## src/rtl/jtldtest_pkg.sv

```systemverilog
// Shared definitions for the SDRAM load-test pattern generator: FSM encoding,
// LFSR feedback constant and default seed.
package jtldtest_pkg;

  typedef enum logic [2:0] {
    IDLE    = 3'd0,
    WRPASS  = 3'd1,
    GAP1    = 3'd2,
    CHKPASS = 3'd3,
    GAP2    = 3'd4
  } state_t;

  localparam logic [15:0] LFSR_TAPS    = 16'hB400;
  localparam logic [15:0] DEFAULT_SEED = 16'hACE1;

  // Galois step, shift right; feedback applied when the bit shifted out is 1.
  function automatic logic [15:0] lfsr_next(input logic [15:0] v);
    logic [15:0] sh;
    sh = {1'b0, v[15:1]};
    return v[0] ? (sh ^ LFSR_TAPS) : sh;
  endfunction

endpackage

```

## src/rtl/jtldtest_lfsr.sv

```systemverilog
// 16-bit Galois LFSR; load has priority over adv, both take effect on the next edge.
module jtldtest_lfsr
  import jtldtest_pkg::*;
#(
  parameter logic [15:0] RST_VAL = DEFAULT_SEED
) (
  input  logic        clk,
  input  logic        rst_n,
  input  logic        load,
  input  logic [15:0] seed,
  input  logic        adv,
  output logic [15:0] q
);

  logic [15:0] lfsr_q;
  logic [15:0] lfsr_d;

  always_comb begin
    lfsr_d = lfsr_q;
    if (load) begin
      lfsr_d = seed;
    end else if (adv) begin
      lfsr_d = lfsr_next(lfsr_q);
    end
  end

  always_ff @(posedge clk or negedge rst_n) begin
    if (!rst_n) begin
      lfsr_q <= RST_VAL;
    end else begin
      lfsr_q <= lfsr_d;
    end
  end

  assign q = lfsr_q;

endmodule

```

## src/rtl/jtldtest_pattern.sv

```systemverilog
// Host-free download-stream source: a write pass then an identical check pass,
// one strobe per WR_GAP cycles, optional single-byte corruption in the check pass.
module jtldtest_pattern
  import jtldtest_pkg::*;
#(
  parameter int unsigned LEN      = 32'h0200_0000,
  parameter int unsigned WR_GAP   = 8,
  parameter int unsigned PASS_GAP = 64,
  parameter logic [15:0] SEED     = DEFAULT_SEED,
  parameter logic [24:0] ERR_ADDR = 25'h080_0010
) (
  input  logic        clk,
  input  logic        rst_n,
  input  logic        start,
  input  logic        inject_err,
  output logic        busy,
  output logic        done,
  output logic        pass,
  output logic        downloading,
  output logic [24:0] ioctl_addr,
  output logic [7:0]  ioctl_dout,
  output logic        ioctl_wr
);

  localparam int unsigned   MAX_GAP   = (WR_GAP > PASS_GAP) ? WR_GAP : PASS_GAP;
  localparam int            CW        = $clog2(MAX_GAP);
  localparam logic [CW-1:0] WR_LAST   = CW'(WR_GAP - 1);
  localparam logic [CW-1:0] GAP_LAST  = CW'(PASS_GAP - 1);
  localparam logic [24:0]   LAST_ADDR = 25'(LEN - 1);

  state_t        state_q, state_d;
  logic [CW-1:0] cnt_q, cnt_d;
  logic [24:0]   addr_q, addr_d;
  logic [7:0]    dout_q, dout_d;
  logic          wr_q, wr_d;
  logic          done_q, done_d;
  logic          inj_q, inj_d;
  logic          last_q, last_d;

  logic          lfsr_load;
  logic          lfsr_adv;
  logic [15:0]   lfsr_q;
  logic          upd;
  logic [7:0]    byte_nx;

  jtldtest_lfsr #(
    .RST_VAL (SEED)
  ) u_lfsr (
    .clk   (clk),
    .rst_n (rst_n),
    .load  (lfsr_load),
    .seed  (SEED),
    .adv   (lfsr_adv),
    .q     (lfsr_q)
  );

  always_comb begin
    state_d   = state_q;
    cnt_d     = cnt_q + 1'b1;
    addr_d    = addr_q;
    dout_d    = dout_q;
    wr_d      = 1'b0;
    done_d    = 1'b0;
    inj_d     = inj_q;
    last_d    = last_q;
    lfsr_load = 1'b0;
    lfsr_adv  = 1'b0;
    upd       = 1'b0;
    byte_nx   = 8'h00;

    unique case (state_q)
      IDLE: begin
        cnt_d = '0;
        // A start landing on the done cycle belongs to the run just finished.
        if (start && !done_q) begin
          state_d   = WRPASS;
          inj_d     = inject_err;
          addr_d    = '0;
          last_d    = 1'b0;
          lfsr_load = 1'b1;
          upd       = 1'b1;
          byte_nx   = SEED[7:0];
        end
      end

      WRPASS, CHKPASS: begin
        if (cnt_q == WR_LAST) begin
          cnt_d = '0;
          if (last_q) begin
            state_d = (state_q == WRPASS) ? GAP1 : GAP2;
          end else begin
            wr_d = 1'b1;
            if (addr_q == LAST_ADDR) begin
              last_d = 1'b1;
            end
          end
        end
        // The final address is held, so LEN = 2^25 never wraps back to 0.
        if (wr_q && !last_q) begin
          addr_d   = addr_q + 25'd1;
          lfsr_adv = 1'b1;
          upd      = 1'b1;
          byte_nx  = 8'(lfsr_next(lfsr_q));
        end
      end

      GAP1: begin
        if (cnt_q == GAP_LAST) begin
          state_d   = CHKPASS;
          cnt_d     = '0;
          addr_d    = '0;
          last_d    = 1'b0;
          lfsr_load = 1'b1;
          upd       = 1'b1;
          byte_nx   = SEED[7:0];
        end
      end

      GAP2: begin
        if (cnt_q == GAP_LAST) begin
          state_d = IDLE;
          cnt_d   = '0;
          done_d  = 1'b1;
        end
      end

      default: begin
        state_d = IDLE;
        cnt_d   = '0;
      end
    endcase

    // Corruption only touches the presented byte; the LFSR keeps its sequence.
    if (upd) begin
      dout_d = byte_nx ^ {8{inj_d && (state_d == CHKPASS) && (addr_d == ERR_ADDR)}};
    end
  end

  always_ff @(posedge clk or negedge rst_n) begin
    if (!rst_n) begin
      state_q <= IDLE;
      cnt_q   <= '0;
      addr_q  <= '0;
      dout_q  <= '0;
      wr_q    <= 1'b0;
      done_q  <= 1'b0;
      inj_q   <= 1'b0;
      last_q  <= 1'b0;
    end else begin
      state_q <= state_d;
      cnt_q   <= cnt_d;
      addr_q  <= addr_d;
      dout_q  <= dout_d;
      wr_q    <= wr_d;
      done_q  <= done_d;
      inj_q   <= inj_d;
      last_q  <= last_d;
    end
  end

  assign busy        = (state_q != IDLE);
  assign pass        = (state_q inside {CHKPASS, GAP2});
  assign downloading = (state_q inside {WRPASS, CHKPASS});
  assign done        = done_q;
  assign ioctl_addr  = addr_q;
  assign ioctl_dout  = dout_q;
  assign ioctl_wr    = wr_q;

endmodule

```

## config.mk

```make
export PLATFORM = ihp-sg13g2
export DESIGN_NAME = jtldtest_pattern
export DESIGN_NICKNAME = d
export VERILOG_FILES = /design/src/rtl/jtldtest_pkg.sv /design/src/rtl/jtldtest_lfsr.sv /design/src/rtl/jtldtest_pattern.sv
export SDC_FILE = /design/constraint.sdc
export NUM_CORES = 1
export LEC_CHECK = 0
export BUFFER_PORTS_ARGS = -buffer_cell sg13g2_buf_4
export CORE_MARGIN = 20
export CORE_UTILIZATION = 60
export CTS_CLUSTER_SIZE = 7
export DETAILED_ROUTE_END_ITERATION = 12
export HOLD_SLACK_MARGIN = 0.06
export PLACE_DENSITY = 0.83
export SLEW_MARGIN = 20
export SYNTH_ARGS = -nofsm -noshare
export SYNTH_HDL_FRONTEND = slang
export SYNTH_SLANG_ARGS = --single-unit
```

## constraint.sdc

```tcl
create_clock -name clk -period 5.78 [get_ports clk]
set_input_delay 0.289 -clock clk [delete_from_list [all_inputs] [get_ports clk]]
set_output_delay 0.289 -clock clk [all_outputs]
set_load 0.02 [all_outputs]
```

## ihp-sg13g2_excerpts/config.mk

```make
# Excerpt of ihp-sg13g2/config.mk
# A value set with ?= is a default, which the design's own settings replace.
export DONT_USE_CELLS += \
sg13g2_lgcp_1 \
sg13g2_sighold \
sg13g2_slgcp_1 \
sg13g2_dfrbp_2
export IO_PLACER_V ?= Metal2
export IO_PLACER_H ?= Metal3
export CORE_MARGIN ?= 17.5
export PLACE_DENSITY ?= 0.65
export MIN_ROUTING_LAYER    ?= Metal2
export MAX_ROUTING_LAYER    ?= Metal5
```

## ihp-sg13g2_excerpts/tech.lef

```lef
# Excerpt of ihp-sg13g2/lef/sg13g2_tech.lef
LAYER Metal1
  TYPE ROUTING ;
  DIRECTION HORIZONTAL ;
  PITCH 0.42 ;
  WIDTH 0.16 ;
END Metal1
LAYER Metal2
  TYPE ROUTING ;
  DIRECTION VERTICAL ;
  PITCH 0.48 ;
  WIDTH 0.20 ;
END Metal2
LAYER Metal3
  TYPE ROUTING ;
  DIRECTION HORIZONTAL ;
  PITCH 0.42 ;
  WIDTH 0.20 ;
END Metal3
LAYER Metal4
  TYPE ROUTING ;
  DIRECTION VERTICAL ;
  PITCH 0.48 ;
  WIDTH 0.20 ;
END Metal4
LAYER Metal5
  TYPE ROUTING ;
  DIRECTION HORIZONTAL ;
  PITCH 0.42 ;
  WIDTH 0.20 ;
END Metal5
# Excerpt of ihp-sg13g2/lef/sg13g2_stdcell.lef
SITE CoreSite
  CLASS CORE ;
  SIZE 0.48 BY 3.78 ;
END CoreSite
```

## ihp-sg13g2_excerpts/setRC.tcl

```tcl
# Excerpt of ihp-sg13g2/setRC.tcl
# Resistance in kohm and capacitance in pF, per um of wire. Final timing uses extracted values instead.
set_layer_rc -layer Metal2 -resistance 2.53519E-03 -capacitance 1.69121E-04
set_layer_rc -layer Metal3 -resistance 1.54329E-03 -capacitance 1.82832E-04
set_layer_rc -layer Metal4 -resistance 6.31424E-04 -capacitance 1.66454E-04
set_layer_rc -layer Metal5 -resistance 6.84051E-04 -capacitance 8.57431E-05
set_wire_rc -signal -resistance 2.07259E-03 -capacitance 1.73072E-04
set_wire_rc -clock -resistance 2.48603E-03 -capacitance 1.44812E-04
```

## ihp-sg13g2_excerpts/cells.lib

```liberty
/* An excerpt, not the whole library; the values are those that the flow read. Cells: for some kinds
   of gate, the type with the most instances after synthesis of the first run. It also covers part
   of the worst setup path after layout of the first run. Delay tables are given for some arcs of
   that path. Of an arc's conditions, only those that set its delay on the path are kept. Further
   tables are examples, with their first few index points only. Everything else is left out. */
/* ihp-sg13g2/lib/sg13g2_stdcell_typ_1p20V_25C.lib */
library (sg13g2_stdcell_typ_1p20V_25C) {
  delay_model : table_lookup;
  capacitive_load_unit (1,pf);
  leakage_power_unit : "1pW";
  time_unit : "1ns";
  voltage_unit : "1V";
  nom_temperature : 25;
  nom_voltage : 1.2;
  operating_conditions (sg13g2_stdcell_typ_1p20V_25C) {
    process : 1;
    temperature : 25;
    voltage : 1.2;
  }
  power_lut_template (POWER_7x7ds1) {
    variable_1 : input_transition_time;
    variable_2 : total_output_net_capacitance;
  }
  lu_table_template (TIMING_DELAY_7x7ds1) {
    variable_1 : input_net_transition;
    variable_2 : total_output_net_capacitance;
  }
  power_lut_template (passive_POWER_7x1ds1) {
    variable_1 : input_transition_time;
  }
  cell (sg13g2_a221oi_1) {
    area : 14.5152;
    pin (Y) {
      direction : "output";
      function : "!((A1*A2)+(B1*B2)+C1)";
      timing () {
        related_pin : "A2";
        timing_sense : negative_unate;
        timing_type : combinational;
        when : "(A1 * !B1 * !B2 * !C1)";
        cell_fall (TIMING_DELAY_7x7ds1) {
          index_1 ("0.0186, 0.0966, 0.174, 0.3294, 0.6408, 1.263, 2.5074");
          index_2 ("0.001, 0.0234, 0.039, 0.0648, 0.108, 0.18, 0.3");
          values ( \
            "0.0552026, 0.155315, 0.220844, 0.327872, 0.505909, 0.801355, 1.29329", \
            "0.0883934, 0.192661, 0.25844, 0.365528, 0.543579, 0.839288, 1.33081", \
            "0.112074, 0.226075, 0.293782, 0.401708, 0.579876, 0.87565, 1.36818", \
            "0.147756, 0.282244, 0.356759, 0.470356, 0.651347, 0.947513, 1.43954", \
            "0.198737, 0.371859, 0.460826, 0.589753, 0.785599, 1.09101, 1.58485", \
            "0.266986, 0.505638, 0.619567, 0.780686, 1.01003, 1.34929, 1.86871", \
            "0.356952, 0.690319, 0.850505, 1.06355, 1.35743, 1.76887, 2.35952" \
          );
        }
      }
    }
    pin (A1) {
      direction : "input";
      capacitance : 0.00296655;
    }
    pin (A2) {
      direction : "input";
      capacitance : 0.00300247;
    }
    pin (B1) {
      direction : "input";
      capacitance : 0.00292453;
    }
    pin (B2) {
      direction : "input";
      capacitance : 0.00302059;
    }
    pin (C1) {
      direction : "input";
      capacitance : 0.0028559;
    }
  }
  cell (sg13g2_dfrbpq_1) {
    area : 48.9888;
    cell_leakage_power : 510.516;
    pin (Q) {
      direction : "output";
      function : "IQ";
    }
    pin (CLK) {
      direction : "input";
      capacitance : 0.00276968;
      internal_power () {
        rise_power (passive_POWER_7x1ds1) {
          index_1 ("0.0186, 0.0966, 0.174");
          values ( \
            "0.0110468, 0.0106605, 0.0106869" \
          );
        }
      }
    }
    pin (D) {
      direction : "input";
      capacitance : 0.00141962;
    }
    pin (RESET_B) {
      direction : "input";
      capacitance : 0.00508666;
    }
    ff (IQ,IQN) {
      clear : "RESET_B'";
      clocked_on : "CLK";
      next_state : "D";
    }
  }
  cell (sg13g2_nand2_1) {
    area : 7.2576;
    cell_leakage_power : 81.2456;
    pin (Y) {
      direction : "output";
      function : "!(A*B)";
      internal_power () {
        related_pin : "B";
        rise_power (POWER_7x7ds1) {
          index_1 ("0.0186, 0.0966, 0.174");
          index_2 ("0.001, 0.0234, 0.039");
          values ( \
            "0.00191815, 0.00206323, 0.00203896", \
            "0.00176814, 0.00192937, 0.00193448", \
            "0.00188254, 0.00186873, 0.00190522" \
          );
        }
      }
    }
    pin (A) {
      direction : "input";
      capacitance : 0.00288593;
    }
    pin (B) {
      direction : "input";
      capacitance : 0.00297812;
    }
  }
  cell (sg13g2_nor2_1) {
    area : 7.2576;
    cell_leakage_power : 82.9235;
    pin (Y) {
      direction : "output";
      function : "!(A+B)";
    }
    pin (A) {
      direction : "input";
      capacitance : 0.00304068;
    }
    pin (B) {
      direction : "input";
      capacitance : 0.00291906;
    }
  }
  cell (sg13g2_nor2_2) {
    area : 10.8864;
    pin (Y) {
      direction : "output";
      function : "!(A+B)";
      timing () {
        related_pin : "B";
        timing_sense : negative_unate;
        timing_type : combinational;
        cell_rise (TIMING_DELAY_7x7ds1) {
          index_1 ("0.0186, 0.0966, 0.174, 0.3294, 0.6408, 1.263, 2.5074");
          index_2 ("0.001, 0.0234, 0.039, 0.0648, 0.108, 0.18, 0.3");
          values ( \
            "0.0310609, 0.0993172, 0.144975, 0.219761, 0.344584, 0.552478, 0.899323", \
            "0.0515849, 0.133242, 0.179925, 0.255235, 0.380412, 0.588677, 0.935714", \
            "0.062146, 0.161613, 0.212425, 0.289809, 0.415365, 0.623506, 0.970105", \
            "0.0767924, 0.204997, 0.266687, 0.354271, 0.486423, 0.696637, 1.04305", \
            "0.0960221, 0.26652, 0.346924, 0.456857, 0.612191, 0.839146, 1.19266", \
            "0.121341, 0.34647, 0.454533, 0.599503, 0.797765, 1.07213, 1.46405", \
            "0.153764, 0.45101, 0.594452, 0.790402, 1.05603, 1.41106, 1.90204" \
          );
        }
      }
    }
    pin (A) {
      direction : "input";
      capacitance : 0.00580332;
    }
    pin (B) {
      direction : "input";
      capacitance : 0.00560432;
    }
  }
  cell (sg13g2_xor2_1) {
    area : 14.5152;
    pin (X) {
      direction : "output";
      function : "(A^B)";
      timing () {
        related_pin : "B";
        timing_sense : positive_unate;
        timing_type : combinational;
        when : "!A";
        cell_rise (TIMING_DELAY_7x7ds1) {
          index_1 ("0.0186, 0.0966, 0.174, 0.3294, 0.6408, 1.263, 2.5074");
          index_2 ("0.001, 0.0234, 0.039, 0.0648, 0.108, 0.18, 0.3");
          values ( \
            "0.0748588, 0.203347, 0.292217, 0.440351, 0.688996, 1.10486, 1.79748", \
            "0.106176, 0.236836, 0.326459, 0.474968, 0.723575, 1.1395, 1.83238", \
            "0.127468, 0.258204, 0.347816, 0.496313, 0.745252, 1.16054, 1.85355", \
            "0.158904, 0.289961, 0.379787, 0.528071, 0.776976, 1.1926, 1.8856", \
            "0.203132, 0.33678, 0.426962, 0.574869, 0.823816, 1.23898, 1.93141", \
            "0.26273, 0.40308, 0.493507, 0.641577, 0.890709, 1.30495, 1.99694", \
            "0.338786, 0.497061, 0.586137, 0.734581, 0.983348, 1.39776, 2.08997" \
          );
        }
      }
    }
    pin (A) {
      direction : "input";
      capacitance : 0.00574527;
    }
    pin (B) {
      direction : "input";
      capacitance : 0.00513561;
    }
  }
}
```

# Yosys cells after proc, flatten, opt, wreduce, memory -nomap -nowiden
# Cells that the tools add are included.
# word_totals
elab_cells	79
reg_bits	62
# classes
n_mux	39
eq_ne	12
n_bitwise	2
reduce_logical	15
n_addsub	2
# op_table
cell	count
$mux W25	3
$pmux W25 S3	1
$mux W16	3
$add A25 B1 Y25 const B	1
$eq A25 B24 Y1 const B	1
$eq A25 B25 Y1 const B	1
$mux W8	3
$pmux W8 S3	1
$mux W3	6
$mux W1	15
$mux W6	2
$pmux W3 S4	1
$pmux W6 S2	1
$eq A3 B2 Y1 const B	3
$xor A8 B8 Y8	1
$add A6 B1 Y6 const B	1
$eq A6 B3 Y1 const B	1
$eq A6 B6 Y1 const B	1
$ne A2 B2 Y1 const B	3
$pmux W1 S3	2
$reduce_bool A2 Y1	3
$reduce_bool A3 Y1	2
$logic_and A1 B1 Y1	4
$not A3 Y4	1
other kinds (7)	9

# Longest topological paths before layout
# Gate-level depths: netlist of the first run.
# depth
word_depth	9
mapped_depth	14

# Cells and area by module
# Synthesis of the first run repeated with hierarchy kept, for this count alone.
# unflattened
cells_unflattened	437
hier_area_um2	6789.2
# modules_own_cells
mod	area_per_inst_um2	cells_each	instances	seq_area_each_um2
jtldtest_pattern	5219.8	352	1	2253.5
jtldtest_lfsr	1569.4	85	1	783.8

# Worst setup path after synthesis of the first run
# Ideal clock, no wire load.
# synth_timing
path_type	register to register
start	register addr_q[16] (netlist: ioctl_addr[16])
end	register dout_q[1] (netlist: ioctl_dout[1])
t_required_ns	5.663
synth_period_minus_slack_ns	1.943
path_stages_with_launch	12
setup_ns	0.117
path_buffers	2
arrival_ns	1.826
path_slack_ns	3.837
path_cell_list	dfrbpq_1 -> buf_16 -> nand4_1 -> or3_1 -> buf_4 -> nor4_1 -> a221oi_1 -> nor4_2 -> nand4_1 -> nor2_2 -> xor2_1 -> a21o_1
# synth_between
elab_chain_len	6
# synth_lines
element	line	text
from (decl)	jtldtest_pattern.sv:33	logic [24:0] addr_q, addr_d;
from (signal assigned)	jtldtest_pattern.sv:152	addr_q <= addr_d;
$add A25 B1 Y25	jtldtest_pattern.sv:100	addr_d = addr_q + 25'd1;
$mux W25	jtldtest_pattern.sv:99	if (wr_q && !last_q) begin
$pmux W25 S3 (*)	jtldtest_pattern.sv:71	unique case (state_q)
$eq A25 B24 Y1 (*)	jtldtest_pattern.sv:135	dout_d = byte_nx ^ {8{inj_d && (state_d == CHKPASS) && (addr_d == ERR_ADDR)}};
$logic_and A1 B1 Y1 (*)	jtldtest_pattern.sv:135	
$xor A8 B8 Y8 (*)	jtldtest_pattern.sv:135	
to (signal assigned)	jtldtest_pattern.sv:153	dout_q <= dout_d;
to (decl)	jtldtest_pattern.sv:34	logic [7:0] dout_q, dout_d;
# Mark *: on every way between the ends. The rest lies on a longest branch, timed or not.
# A chain may end at the register's enable or synchronous reset.

# Worst setup path after layout of the first run
# layout_timing
start	register cnt_q[0]
end	register dout_q[3] (netlist: ioctl_dout[3])
# layout_between
elab_chain_len	7
# layout_lines
element	line	text
from (decl)	jtldtest_pattern.sv:32	logic [CW-1:0] cnt_q, cnt_d;
from (signal assigned)	jtldtest_pattern.sv:151	cnt_q <= cnt_d;
branches (longest 7 deep; another with $mux W25)	--	
# Parallel ways; which one is timed is not known.

# Cells and area after synthesis of the first run, for the excerpt's cell types
# synth_cell_usage
lib_cell	count	total_area_um2
dfrbpq_1	62	3037.3
nand2_1	49	355.6
nor2_1	49	355.6
xor2_1	11	159.7
a221oi_1	6	87.1
nor2_2	2	21.8
other types (29)	264	2665.1
all cells	443	6682.2

# Worst setup path after layout of the first run, arc by arc
# Loads are pin plus wire capacitance. Wire resistance can move a delay away from a plain table lookup.
# layout_launch
path_type	register to register
launch_clock_arrival_ns	0.3258
# layout_arcs
lib_cell	arc	edges	input_wire_delay_ns	input_slew_ns	load_cap_pF	arc_delay_ns	out_arrival_ns
dfrbpq_1	CLK->Q	rise->fall	0.0000	0.0303	0.0252	0.2186	0.5445
and4_1	C->X	fall->fall	0.0001	0.0830	0.0264	0.1708	0.7154
a221oi_1	B1->Y	fall->rise	0.0004	0.0907	0.0386	0.4580	1.1738
or2_1	B->X	rise->rise	0.0004	0.5286	0.0386	0.2802	1.4544
a221oi_1	A2->Y	rise->fall	0.0011	0.1639	0.0126	0.1674	1.6229
nor4_2	A->Y	fall->rise	0.0001	0.1267	0.0087	0.1898	1.8128
nand4_1	D->Y	rise->fall	0.0001	0.1519	0.0168	0.2521	2.0650
nor2_2	B->Y	fall->rise	0.0003	0.2226	0.0423	0.2392	2.3045
xor2_1	B->X	rise->rise	0.0006	0.2102	0.0044	0.1546	2.4597
a21o_1	A2->X	rise->rise	0.0000	0.0725	0.0022	0.1116	2.5713
# layout_path_end
arrival_ns	2.5713
t_required_ns	5.9929
path_slack_ns	3.4216

==> impl_metrics.csv, run 1 <==
group,metric,value,unit
timing,period_share,40.8,%
clocking,clk_latency,0.33,ns
clocking,cts_sinks,62,
power,total_power,1.52,mW
cells_and_area,drive_gt1_share,13.0,%
global_routing,grt_use_metal2,22.6,%
clocking,cts-resized-gates,0,
clocking,h-tree-depth,4,
power,power_per_cell_area,202,nW/um^2
logic_synthesis,synth_top_area_share,45.5,%
floorplan,rows,27,
logic_synthesis,avgSynthCellArea,15.1,um^2
clocking,root_buffer,"buf_4",
place,portBuffers,41,
run,cap_violations,0,
clocking,clk_transition_reported_paths,0.03,ns
floorplan,start_util,62.3,%
clocking,cts_hold_buf,0,
drt,wl,13.0,mm
timing,hold_violations,0,
worst_setup_path,crit_path_start_kind,"register",
power,ir_drop,1.65,mV
global_routing,grt_pass1_wl,20.9,mm
drt,drt_iter0_drc,325,
logic_synthesis,ys_seq_area_share,45.5,%
worst_setup_path,critPathRequiredTime,5.99,ns
worst_setup_path,cp.arrival,2.57,ns
cells_and_area,stdcell_area,7530,um^2
clocking,tritoncts,"built",
global_routing,grt_max_degree,17,
timing,maxSlewHeadroom,76.3,%
logic_synthesis,synth.distinct_cells,35,
global_routing,grt_antenna_before_repair,0,
timing,setup_viol,0,
floorplan,core-area,10700,um^2
drt,via_per_inst,6.86,
floorplan,ios,42,
timing,fmax,424,MHz
drt,drc_errors,0,
drt,wl_per_cell,25.9,um
timing,final.setup_skew,0.00665,ns
floorplan,die_width,146,um
global_routing,grt_pass1_vias,3300,
worst_hold_path,hold_path.class,"input pin to async pin",
timing,fanout_violations,1,
global_routing,grtUsageTotal,8.46,%
worst_setup_path,worstPathMaxFanout,7,
clocking,cts_setup_buffers,0,
drt,antenna_left,0,
drt,num_vias,3439,
global_routing,grt_util_metal3,12.2,%
timing,grt_setup_unrepaired,"no",
logic_synthesis,synth_nets,447,
clocking,cts_buffers,17,
floorplan,die_h,146,um
floorplan,dieArea,21200,um^2
worst_setup_path,crit_path_end_kind,"register",
logic_synthesis,netlist_area,6680,um^2
timing,drv_slew,0,
global_routing,grt.busiest_layer,"Metal2",
clocking,clockBufferDepth,2,
logic_synthesis,syn_inst,443,
outcome,violations,"max-fanout violations",
cells_and_area,n_antenna_cell,0,
logic_synthesis,ys.warnings.count,1,
outcome,status,"finished with violations",
cells_and_area,final_nets,505,
power,p_leak,245,nW
timing,tightest_slew,0.595,ns
global_routing,grt-ovfl-total,0,
place,dpl-instance-area,7120,um^2
worst_setup_path,worstSetupPathType,"register to register",
global_routing,gr-usage-metal4,0.369,%
logic_synthesis,yosysTopAreaCell,"dfrbpq_1",
timing,finalSetupTns,0,ns
logic_synthesis,synth.ff_latch_count,62,
cells_and_area,synthToLayoutAreaGrowth,12.6,%
floorplan,well_tap_count,0,
place,dp_hpwl,9.89,mm
place,place.gp.congestion,0.487,
logic_synthesis,netlist_top_cells_area,"dfrbpq_1 45%, o21ai_1 5.4%, nand2_1 5.3%",
timing,layout_min_cycle_time,2.36,ns
cells_and_area,fillers,517,
drt,dr.pass1.iters,5,
==> where the power goes <==
| group | switching (mW) | internal [mW] | total, mW |
|---|---|---|---|
| sequential | 0.0768 | 0.747 | 0.824 |
| combinational | 0.208 | 0.157 | 0.366 |
| clock | 0.120 | 0.209 | 0.329 |
| total | 0.405 | 1.11 | 1.52 |
==> metrics by stage <==
| stage | util [%] | cells | hold slack (ns) | worst slack (ns) |
|---|---|---|---|---|
| floorplan | - | 443 | 0.274 | 3.84 |
| global placement | 66.4 | 482 | 0.285 | 3.47 |
| detailed placement | 66.4 | 482 | 0.287 | 3.36 |
| CTS | 70.2 | 501 | 0.163 | 3.45 |
| global route | 70.2 | 501 | 0.150 | 3.22 |
| finish | 70.2 | 501 | 0.175 | 3.42 |
==> placed cells by master (no fill, tap or decap), drive strengths merged <==
cell type  count
a22oi          7
a21oi         32
nand4         10
or3            5
nor2b          2
inv           26
mux2           1
nor4          11
o21ai         40
nor2          51
or2            2
a21o           7
xor2          11
nand2         50
a221oi         6
buf           93
dfrbpq        62
nand3b         2
nand3         18
or4            8
nand2b         8
and3           9
and2           9
nor3          19
xnor2          6
and4           6
==> synth_stat cells <==
cell / instances
a22oi_1: 7
xor2_1: 11
nand2b_1: 8
inv_1: 23
dfrbpq_1: 62
nand2_2: 1
nand4_1: 10
buf_16: 1
buf_2: 10
xnor2_1: 6
a21oi_1: 32
o21ai_1: 40
or3_1: 5
buf_1: 17
a21o_1: 7
nor4_2: 2
and2_1: 9
nor2b_1: 2
buf_8: 2
a221oi_1: 6
nor3_2: 1
or2_1: 2
inv_2: 1
nand2_1: 49
nand3_1: 18
nor2_1: 49
or4_1: 8
mux2_1: 1
and4_1: 6
buf_4: 7
nand3b_1: 2
nor3_1: 18
nor2_2: 2
and3_1: 9
nor4_1: 9
==> sequential cells by signal (all words and copies together), names as in the netlist <==
signal,cells
u_lfsr.q,16
cnt_q,6
state_q,3
ioctl_wr,1
inj_q,1
done,1
ioctl_addr,25
last_q,1
ioctl_dout,8
==> final cells by class <==
type                       instances  area (um^2)  share of cell area [%]
clock buffer                      17          392                    5.21
inverter                          24          132                    1.76
timing repair buffer              76          849                    11.3
multi-input combinational        320         3100                    41.2
clock inverter                     2         10.9                   0.145
sequential                        62         3040                    40.4
==> final timing paths <==
kind                                          startpoint                        end  slack, ns  cells after the start
worst max-delay path                  cnt_q[0]$_DFF_PN0_  ioctl_dout[3]$_DFFE_PN0P_       3.42                      9
worst max register to register        cnt_q[0]$_DFF_PN0_  ioctl_dout[3]$_DFFE_PN0P_       3.42                      9
worst min register to register  u_lfsr.q[10]$_DFFE_PN1P_   u_lfsr.q[10]$_DFFE_PN1P_       0.29                      2
worst min-delay path                               rst_n  ioctl_dout[5]$_DFFE_PN0P_       0.18                      1
max in group asynchronous                          rst_n    ioctl_addr[8]$_DFF_PN0_       4.83                      4
min in group clk                              inject_err            inj_q$_DFF_PN0_       0.21                      4
==> critical path, cell delays in order (launching register included) <==
cell and delay (ns):
dfrbpq_1 0.22, and4_1 0.17, a221oi_1 0.46, or2_1 0.28, a221oi_1 0.17, nor4_2 0.19
nand4_1 0.25, nor2_2 0.24, xor2_1 0.15, a21o_1 0.11
==> metal layers <==
metal / wire [um] / vias up
Metal1: - / 1699
Metal2: 6850 / 1582
Metal3: 5360 / 153
Metal4: 715 / 5
Metal5: 25 / -
==> cell families after synthesis <==
logic type,Yosys count,share of synthesized area (%)
AOI/OAI and AO/OA,92,13.5
xor gates and xnor gates,17,3.69
muxes,1,0.272
buffers and inverters,61,8.09
DFF,62,45.5
and+or+nand+nor,210,28.9
No activity file was read; power rests on OpenSTA's default activity.
==> run 2, diff against run 1 <==
--- a/config.mk
+++ b/config.mk
@@ -7,11 +7,11 @@
 export LEC_CHECK = 0
 export BUFFER_PORTS_ARGS = -buffer_cell sg13g2_buf_4
 export CORE_MARGIN = 20
-export CORE_UTILIZATION = 60
+export CORE_UTILIZATION = 59
 export CTS_CLUSTER_SIZE = 7
 export DETAILED_ROUTE_END_ITERATION = 12
 export HOLD_SLACK_MARGIN = 0.06
-export PLACE_DENSITY = 0.83
+export PLACE_DENSITY = 0.82
 export SLEW_MARGIN = 20
 export SYNTH_ARGS = -nofsm -noshare
 export SYNTH_HDL_FRONTEND = slang
==> constraint.sdc (replaced) <==
create_clock -name clk -period 2.2 [get_ports clk]
set_input_delay 0.11 -clock clk [delete_from_list [all_inputs] [get_ports clk]]
set_output_delay 0.11 -clock clk [all_outputs]
set_load 0.02 [all_outputs]
==> impl_metrics.csv, run 2 (synthesis results as in run 1) <==
group,metric,value,unit
clocking,cts_buffers,17,
power,pwr-share-seq,53.2,%
clocking,clk_transition_reported_paths,0.03,ns
power,swShare,26.8,%
worst_setup_path,crit_path_cell_trace,"nand3_1 -> or4_1 -> o21ai_1 -> nand3_1 -> nor4_1 -> nand4_1 -> buf_2 -> nor2_2 -> buf_8 -> xnor2_1 -> a21o_1",
worst_hold_path,hold_path.class,"input pin to register",
cells_and_area,drive_gt1_share,13.2,%
floorplan,rows,27,
timing,final.setup_skew,0.00826,ns
global_routing,grtUsageTotal,8.62,%
drt,wl_per_cell,25.2,um
cells_and_area,n_antenna_cell,0,
cells_and_area,final_util,71.3,%
cells_and_area,fillers,496,
power,switchingPower,1.08,mW
worst_setup_path,critPathRequiredTime,2.42,ns
timing,period_share,97.4,%
worst_setup_path,crit_path_start_kind,"register",
drt,wl_metal3,5.63,mm
floorplan,die_width,146,um
worst_setup_path,crit_path_end_kind,"register",
worst_setup_path,ff2ff_setup_slack,0.06,ns
power,power.clock.fraction,21.7,%
floorplan,dieArea,21400,um^2
timing,finalSetupTns,0,ns
worst_setup_path,worstPathMaxFanout,6,
drt,num_vias,3474,
power,power_per_cell_area,520,nW/um^2
timing,fanout_violations,1,
clocking,cts_sinks,62,
drt,antenna_left,0,
worst_setup_path,crit_buf_inv,2,
worst_setup_path,path_common_cell,"nand3_1",
power,p_leak,246,nW
place,dpl-instance-area,7240,um^2
floorplan,well_tap_count,0,
worst_setup_path,r2r-start,"ioctl_addr[3]$_DFF_PN0_",
drt,dr_wl_metal4,908,um
drt,via_per_inst,6.67,
worst_setup_path,crit_path_max_incr_delay,0.31,ns
worst_setup_path,worstSetupPathType,"register to register",
worst_setup_path,slowest_stage,"or4_1",
cells_and_area,multi_input_area,3120,um^2
clocking,clockBufferDepth,2,
global_routing,grt-ovfl-total,0,
floorplan,core-area,10800,um^2
drt,metal2_length,6.55,mm
place,portBuffers,41,
cells_and_area,seq_area,3040,um^2
drt,dr.pass1.iters,4,
timing,fmax,467,MHz
power,ir_drop,4.25,mV
global_routing,grt_antenna_before_repair,0,
cells_and_area,final_cell_mix,"62 x dfrbpq_1, 50 x buf_1, 49 x nor2_1, 49 x nand2_1, 42 x buf_4",
cells_and_area,synthToLayoutAreaGrowth,15.5,%
floorplan,ios,42,
drt,drt_iter0_drc,296,
place,place.gp.congestion,0.484,
timing,maxSlewHeadroom,87.4,%
power,combPwrFrac,25.1,%
worst_setup_path,cp.arrival,2.36,ns
outcome,status,"finished with violations",
drt,drc_errors,0,
cells_and_area,final_common_cell,"dfrbpq_1",
clocking,tritoncts,"built",
cells_and_area,stdcell_area,7720,um^2
cells_and_area,largest_reg_flops,25,
global_routing,grt_pass1_wl,21.0,mm
timing,layout_min_cycle_time,2.14,ns
power,p_int,2.94,mW
clocking,h-tree-depth,4,
worst_setup_path,crit_family,"simple AND/OR/NAND/NOR gates",
timing,drv_slew,0,
timing,hold_violations,0,
clocking,root_buffer,"buf_4",
worst_setup_path,worstSetupStartpoint,"ioctl_addr[3]$_DFF_PN0_",
floorplan,die_h,146,um
drt,wl,13.1,mm
global_routing,grt_pass1_vias,3364,
outcome,violations,"max-fanout violations",
cells_and_area,final_nets,525,
place,dp_hpwl,10.2,mm
clocking,clk_latency,0.34,ns
worst_hold_path,hold_start,"start",
timing,tightest_slew,0.316,ns
timing,setup_viol,0,
floorplan,start_util,61.7,%
run,cap_violations,0,
global_routing,grt_max_degree,17,
==> run 2: area by class of cell <==
| type | instances | area share (%) |
|---|---|---|
| clock inverters | 2 | 0.141 |
| inverters | 24 | 1.72 |
| multi-input cells | 320 | 40.4 |
| clock buffers | 17 | 5.08 |
| repair buffers | 96 | 13.4 |
| flip-flops and latches | 62 | 39.3 |
==> run 2: per-layer routing <==
metal	vias to the layer above	GRT usage [%]	part of all wire [%]
Metal3	155	13.2	43
Metal1	1745	-	-
Metal2	1571	22.2	50
Metal4	3	0.216	6.9
Metal5	-	0	0.40
==> run 2: repair_timing <==
item	in CTS	in global routing
setup buffers	0	2
resized for setup	0	1
endpoints found under the setup margin	0	8
hold endpoints to repair	4	0
hold buffers	2	0
==> run 2: path summary, 6_finish.rpt <==
kind | endpoint | depth (start not counted)
worst max-delay path | ioctl_dout[4]$_DFFE_PN0P_ | 11
max in group asynchronous | ioctl_addr[12]$_DFF_PN0_ | 5
min in group asynchronous | u_lfsr.q[11]$_DFFE_PN1P_ | 2
worst max register to register | ioctl_dout[4]$_DFFE_PN0P_ | 11
worst min-delay path | inj_q$_DFF_PN0_ | 6
worst min register to register | u_lfsr.q[10]$_DFFE_PN1P_ | 2
==> run 2: worst reg2reg max path, delay by kind of cell, from the launching register on <==
kind,cells,stage delay [ns]
DFF,1,0.24
buffers and inverters,2,0.22
AOI/OAI and AO/OA,2,0.25
xor gates and xnor gates,1,0.09
and+or+nand+nor,6,1.23
==> run 2: through the flow <==
stage               setup slack [ns]  power (mW)  hold slack (ns)  cells
floorplan                      0.257        2.82            0.207    443
global placement               0.145        3.11            0.284    498
detailed placement            0.0525        3.15            0.288    498
CTS                           0.0427        4.02            0.217    519
global route                 -0.0734        4.21            0.252    521
finish                        0.0568        4.02            0.228    521
==> run 2: power by group through the flow <==
stage | Sequential (mW) | Clock, mW | Combinational (mW)
2_1_floorplan | 2.15 | 0 | 0.672
6_report | 2.14 | 0.871 | 1.01
3_5_place_dp | 2.15 | 0 | 0.998
3_3_place_gp | 2.14 | 0 | 0.966
5_1_grt | 2.16 | 0.933 | 1.12
4_1_cts | 2.14 | 0.880 | 1.01
==> run 3, diff against run 2 <==
--- a/config.mk
+++ b/config.mk
@@ -6,13 +6,15 @@
 export NUM_CORES = 1
 export LEC_CHECK = 0
 export BUFFER_PORTS_ARGS = -buffer_cell sg13g2_buf_4
+export CELL_PAD_IN_SITES_DETAIL_PLACEMENT = 2
+export CELL_PAD_IN_SITES_GLOBAL_PLACEMENT = 2
 export CORE_MARGIN = 20
-export CORE_UTILIZATION = 59
+export CORE_UTILIZATION = 39
 export CTS_CLUSTER_SIZE = 7
 export DETAILED_ROUTE_END_ITERATION = 12
 export HOLD_SLACK_MARGIN = 0.06
-export PLACE_DENSITY = 0.82
-export SLEW_MARGIN = 20
+export PLACE_DENSITY_LB_ADDON = 0.1
+export SLEW_MARGIN = 30
 export SYNTH_ARGS = -nofsm -noshare
 export SYNTH_HDL_FRONTEND = slang
 export SYNTH_SLANG_ARGS = --single-unit
==> constraint.sdc (replaced) <==
create_clock -name clk -period 2.2 [get_ports clk]
set_input_delay 0.33 -clock clk [delete_from_list [all_inputs] [get_ports clk]]
set_output_delay 0.33 -clock clk [all_outputs]
set_load 0.02 [all_outputs]
==> impl_metrics.csv, run 3 (synthesis results as in run 1) <==
group,metric,value,unit
worst_setup_path,crit_path_cell_trace,"nand3_1 -> buf_1 -> or4_1 -> o21ai_1 -> nand3_1 -> nor4_2 -> nand4_1 -> buf_2 -> nor2_2 -> buf_8 -> xor2_1 -> a21o_1",
floorplan,ios,42,
worst_setup_path,crit_buf_inv,3,
power,combPwrFrac,26.3,%
power,ir_drop,6.07,mV
power,pwr-share-seq,52.0,%
clocking,clk_latency,0.33,ns
outcome,violations,"max-fanout violations",
place,portBuffers,41,
power,switchingPower,1.13,mW
cells_and_area,synthToLayoutAreaGrowth,17.2,%
global_routing,grt_max_degree,17,
floorplan,core-area,16300,um^2
power,p_leak,554,nW
worst_hold_path,hold_path.class,"input pin to async pin",
timing,finalSetupTns,0,ns
worst_setup_path,path_common_cell,"nand3_1",
timing,setup_viol,0,
timing,maxSlewHeadroom,86.6,%
power,power_per_cell_area,522,nW/um^2
drt,via_per_inst,6.43,
place,dpl-instance-area,7360,um^2
drt,num_vias,3462,
place,placedCellCount,515,
power,power.clock.fraction,21.7,%
drt,drc_errors,0,
timing,final.setup_skew,0.00348,ns
clocking,clk_transition_reported_paths,0.03,ns
timing,fanout_violations,1,
timing,period_share,94.2,%
place,place.gp.congestion,0.483,
clocking,cts_sinks,62,
global_routing,grt-ovfl-total,0,
drt,dr.pass1.iters,4,
timing,drv_slew,0,
global_routing,grt_pass1_vias,3850,
cells_and_area,final_common_cell,"buf_1",
power,total_power,4.09,mW
power,swShare,27.7,%
run,cap_violations,0,
drt,drt_iter0_drc,207,
cells_and_area,stdcell_area,7830,um^2
clocking,h-tree-depth,4,
clocking,cts_hold_buf,0,
worst_setup_path,r2r_cells,12,
worst_setup_path,worstSetupPathType,"register to register",
floorplan,rows,33,
timing,fmax,483,MHz
drt,wl,16.4,mm
cells_and_area,n_antenna_cell,0,
drt,metal2_length,8.95,mm
global_routing,grt_antenna_before_repair,0,
drt,dr_wl_metal4,335,um
floorplan,die_h,171,um
power,p_int,2.96,mW
floorplan,well_tap_count,0,
worst_setup_path,worstPathMaxFanout,6,
cells_and_area,final_nets,542,
worst_setup_path,crit_path_max_incr_delay,0.26,ns
clocking,root_buffer,"buf_4",
clocking,tritoncts,"built",
worst_setup_path,crit_path_end_kind,"register",
worst_setup_path,critPathRequiredTime,2.42,ns
worst_setup_path,cp.arrival,2.29,ns
cells_and_area,drive_gt1_share,13.0,%
worst_setup_path,r2r-start,"ioctl_addr[5]$_DFF_PN0_",
worst_setup_path,worst_r2r_endpoint,"ioctl_dout[2]$_DFFE_PN0P_",
drt,antenna_left,0,
worst_setup_path,ff2ff_setup_slack,0.13,ns
outcome,status,"finished with violations",
worst_setup_path,crit_end,"ioctl_dout[2]$_DFFE_PN0P_",
cells_and_area,largest_reg_flops,25,
place,dp_hpwl,12.8,mm
floorplan,dieArea,29200,um^2
worst_setup_path,slowest_stage,"or4_1",
drt,wl_metal3,7.14,mm
floorplan,die_width,171,um
floorplan,start_util,41.0,%
timing,hold-worst-slack,0.188,ns
cells_and_area,fin_cells,538,
timing,tightest_slew,0.335,ns
worst_setup_path,crit_path_start_kind,"register",
global_routing,grt_pass1_wl,26.5,mm
timing,layout_min_cycle_time,2.07,ns
clocking,cts_buffers,17,
worst_setup_path,worstSetupStartpoint,"ioctl_addr[5]$_DFF_PN0_",
global_routing,grtUsageTotal,8.07,%
clocking,clockBufferDepth,2,
worst_setup_path,critical_path_depth,12,
drt,wl_per_cell,30.5,um
timing,hold_violations,0,
worst_setup_path,crit_family,"simple AND/OR/NAND/NOR gates",
cells_and_area,final_cell_mix,"68 x buf_1, 62 x dfrbpq_1, 49 x nor2_1, 49 x nand2_1, 43 x buf_4",
-- run 3: power groups by stage --
stage,Sequential [mW],Combinational (mW),Clock [mW]
after floorplan,2.15,0.672,0
after global placement,2.13,1.04,0
after detailed placement,2.14,1.07,0
after CTS,2.13,1.09,0.897
after global routing,2.16,1.21,0.950
final,2.13,1.08,0.887
-- run 3: what timing repair did --
action,4_1_cts,5_1_grt
setup buffers,1,3
endpoints found under the setup margin,6,8
pin swaps,1,2
hold endpoints to repair,0,0
resized for setup,0,1
-- run 3: how the worst min path moves through the flow --
stage               slack, ns                       end  cells after the start
floorplan                0.27   u_lfsr.q[8]$_DFFE_PN0P_                      2
global placement         0.28  u_lfsr.q[10]$_DFFE_PN1P_                      2
detailed placement       0.30   u_lfsr.q[8]$_DFFE_PN0P_                      2
CTS                      0.18  u_lfsr.q[12]$_DFFE_PN0P_                      1
global route             0.16  u_lfsr.q[12]$_DFFE_PN0P_                      1
finish                   0.19  u_lfsr.q[12]$_DFFE_PN0P_                      1
-- run 3: stage by stage --
stage               utilization [%]  setup WS (ns)
finish                         48.1          0.128
floorplan                         -          0.257
global placement               45.2          0.107
CTS                            47.8         0.0118
detailed placement             45.2         0.0237
global route                   48.1        -0.0320
-- run 3: final cells by class --
cell class,instances,area (um^2)
multi-input cells,320,3120
fillers,1082,8450
flip-flops and latches,62,3040
clock inverters,2,10.9
clock buffers,17,392
inverters,24,132
repair buffers,113,1140
-- run 3: metal layers --
layer | share of wire [%] | track usage [%] | vias to the layer above
Metal5 | 0 | 0 | -
Metal4 | 2.0 | 0 | 0
Metal3 | 43 | 12.5 | 46
Metal2 | 54 | 20.8 | 1637
Metal1 | - | - | 1779
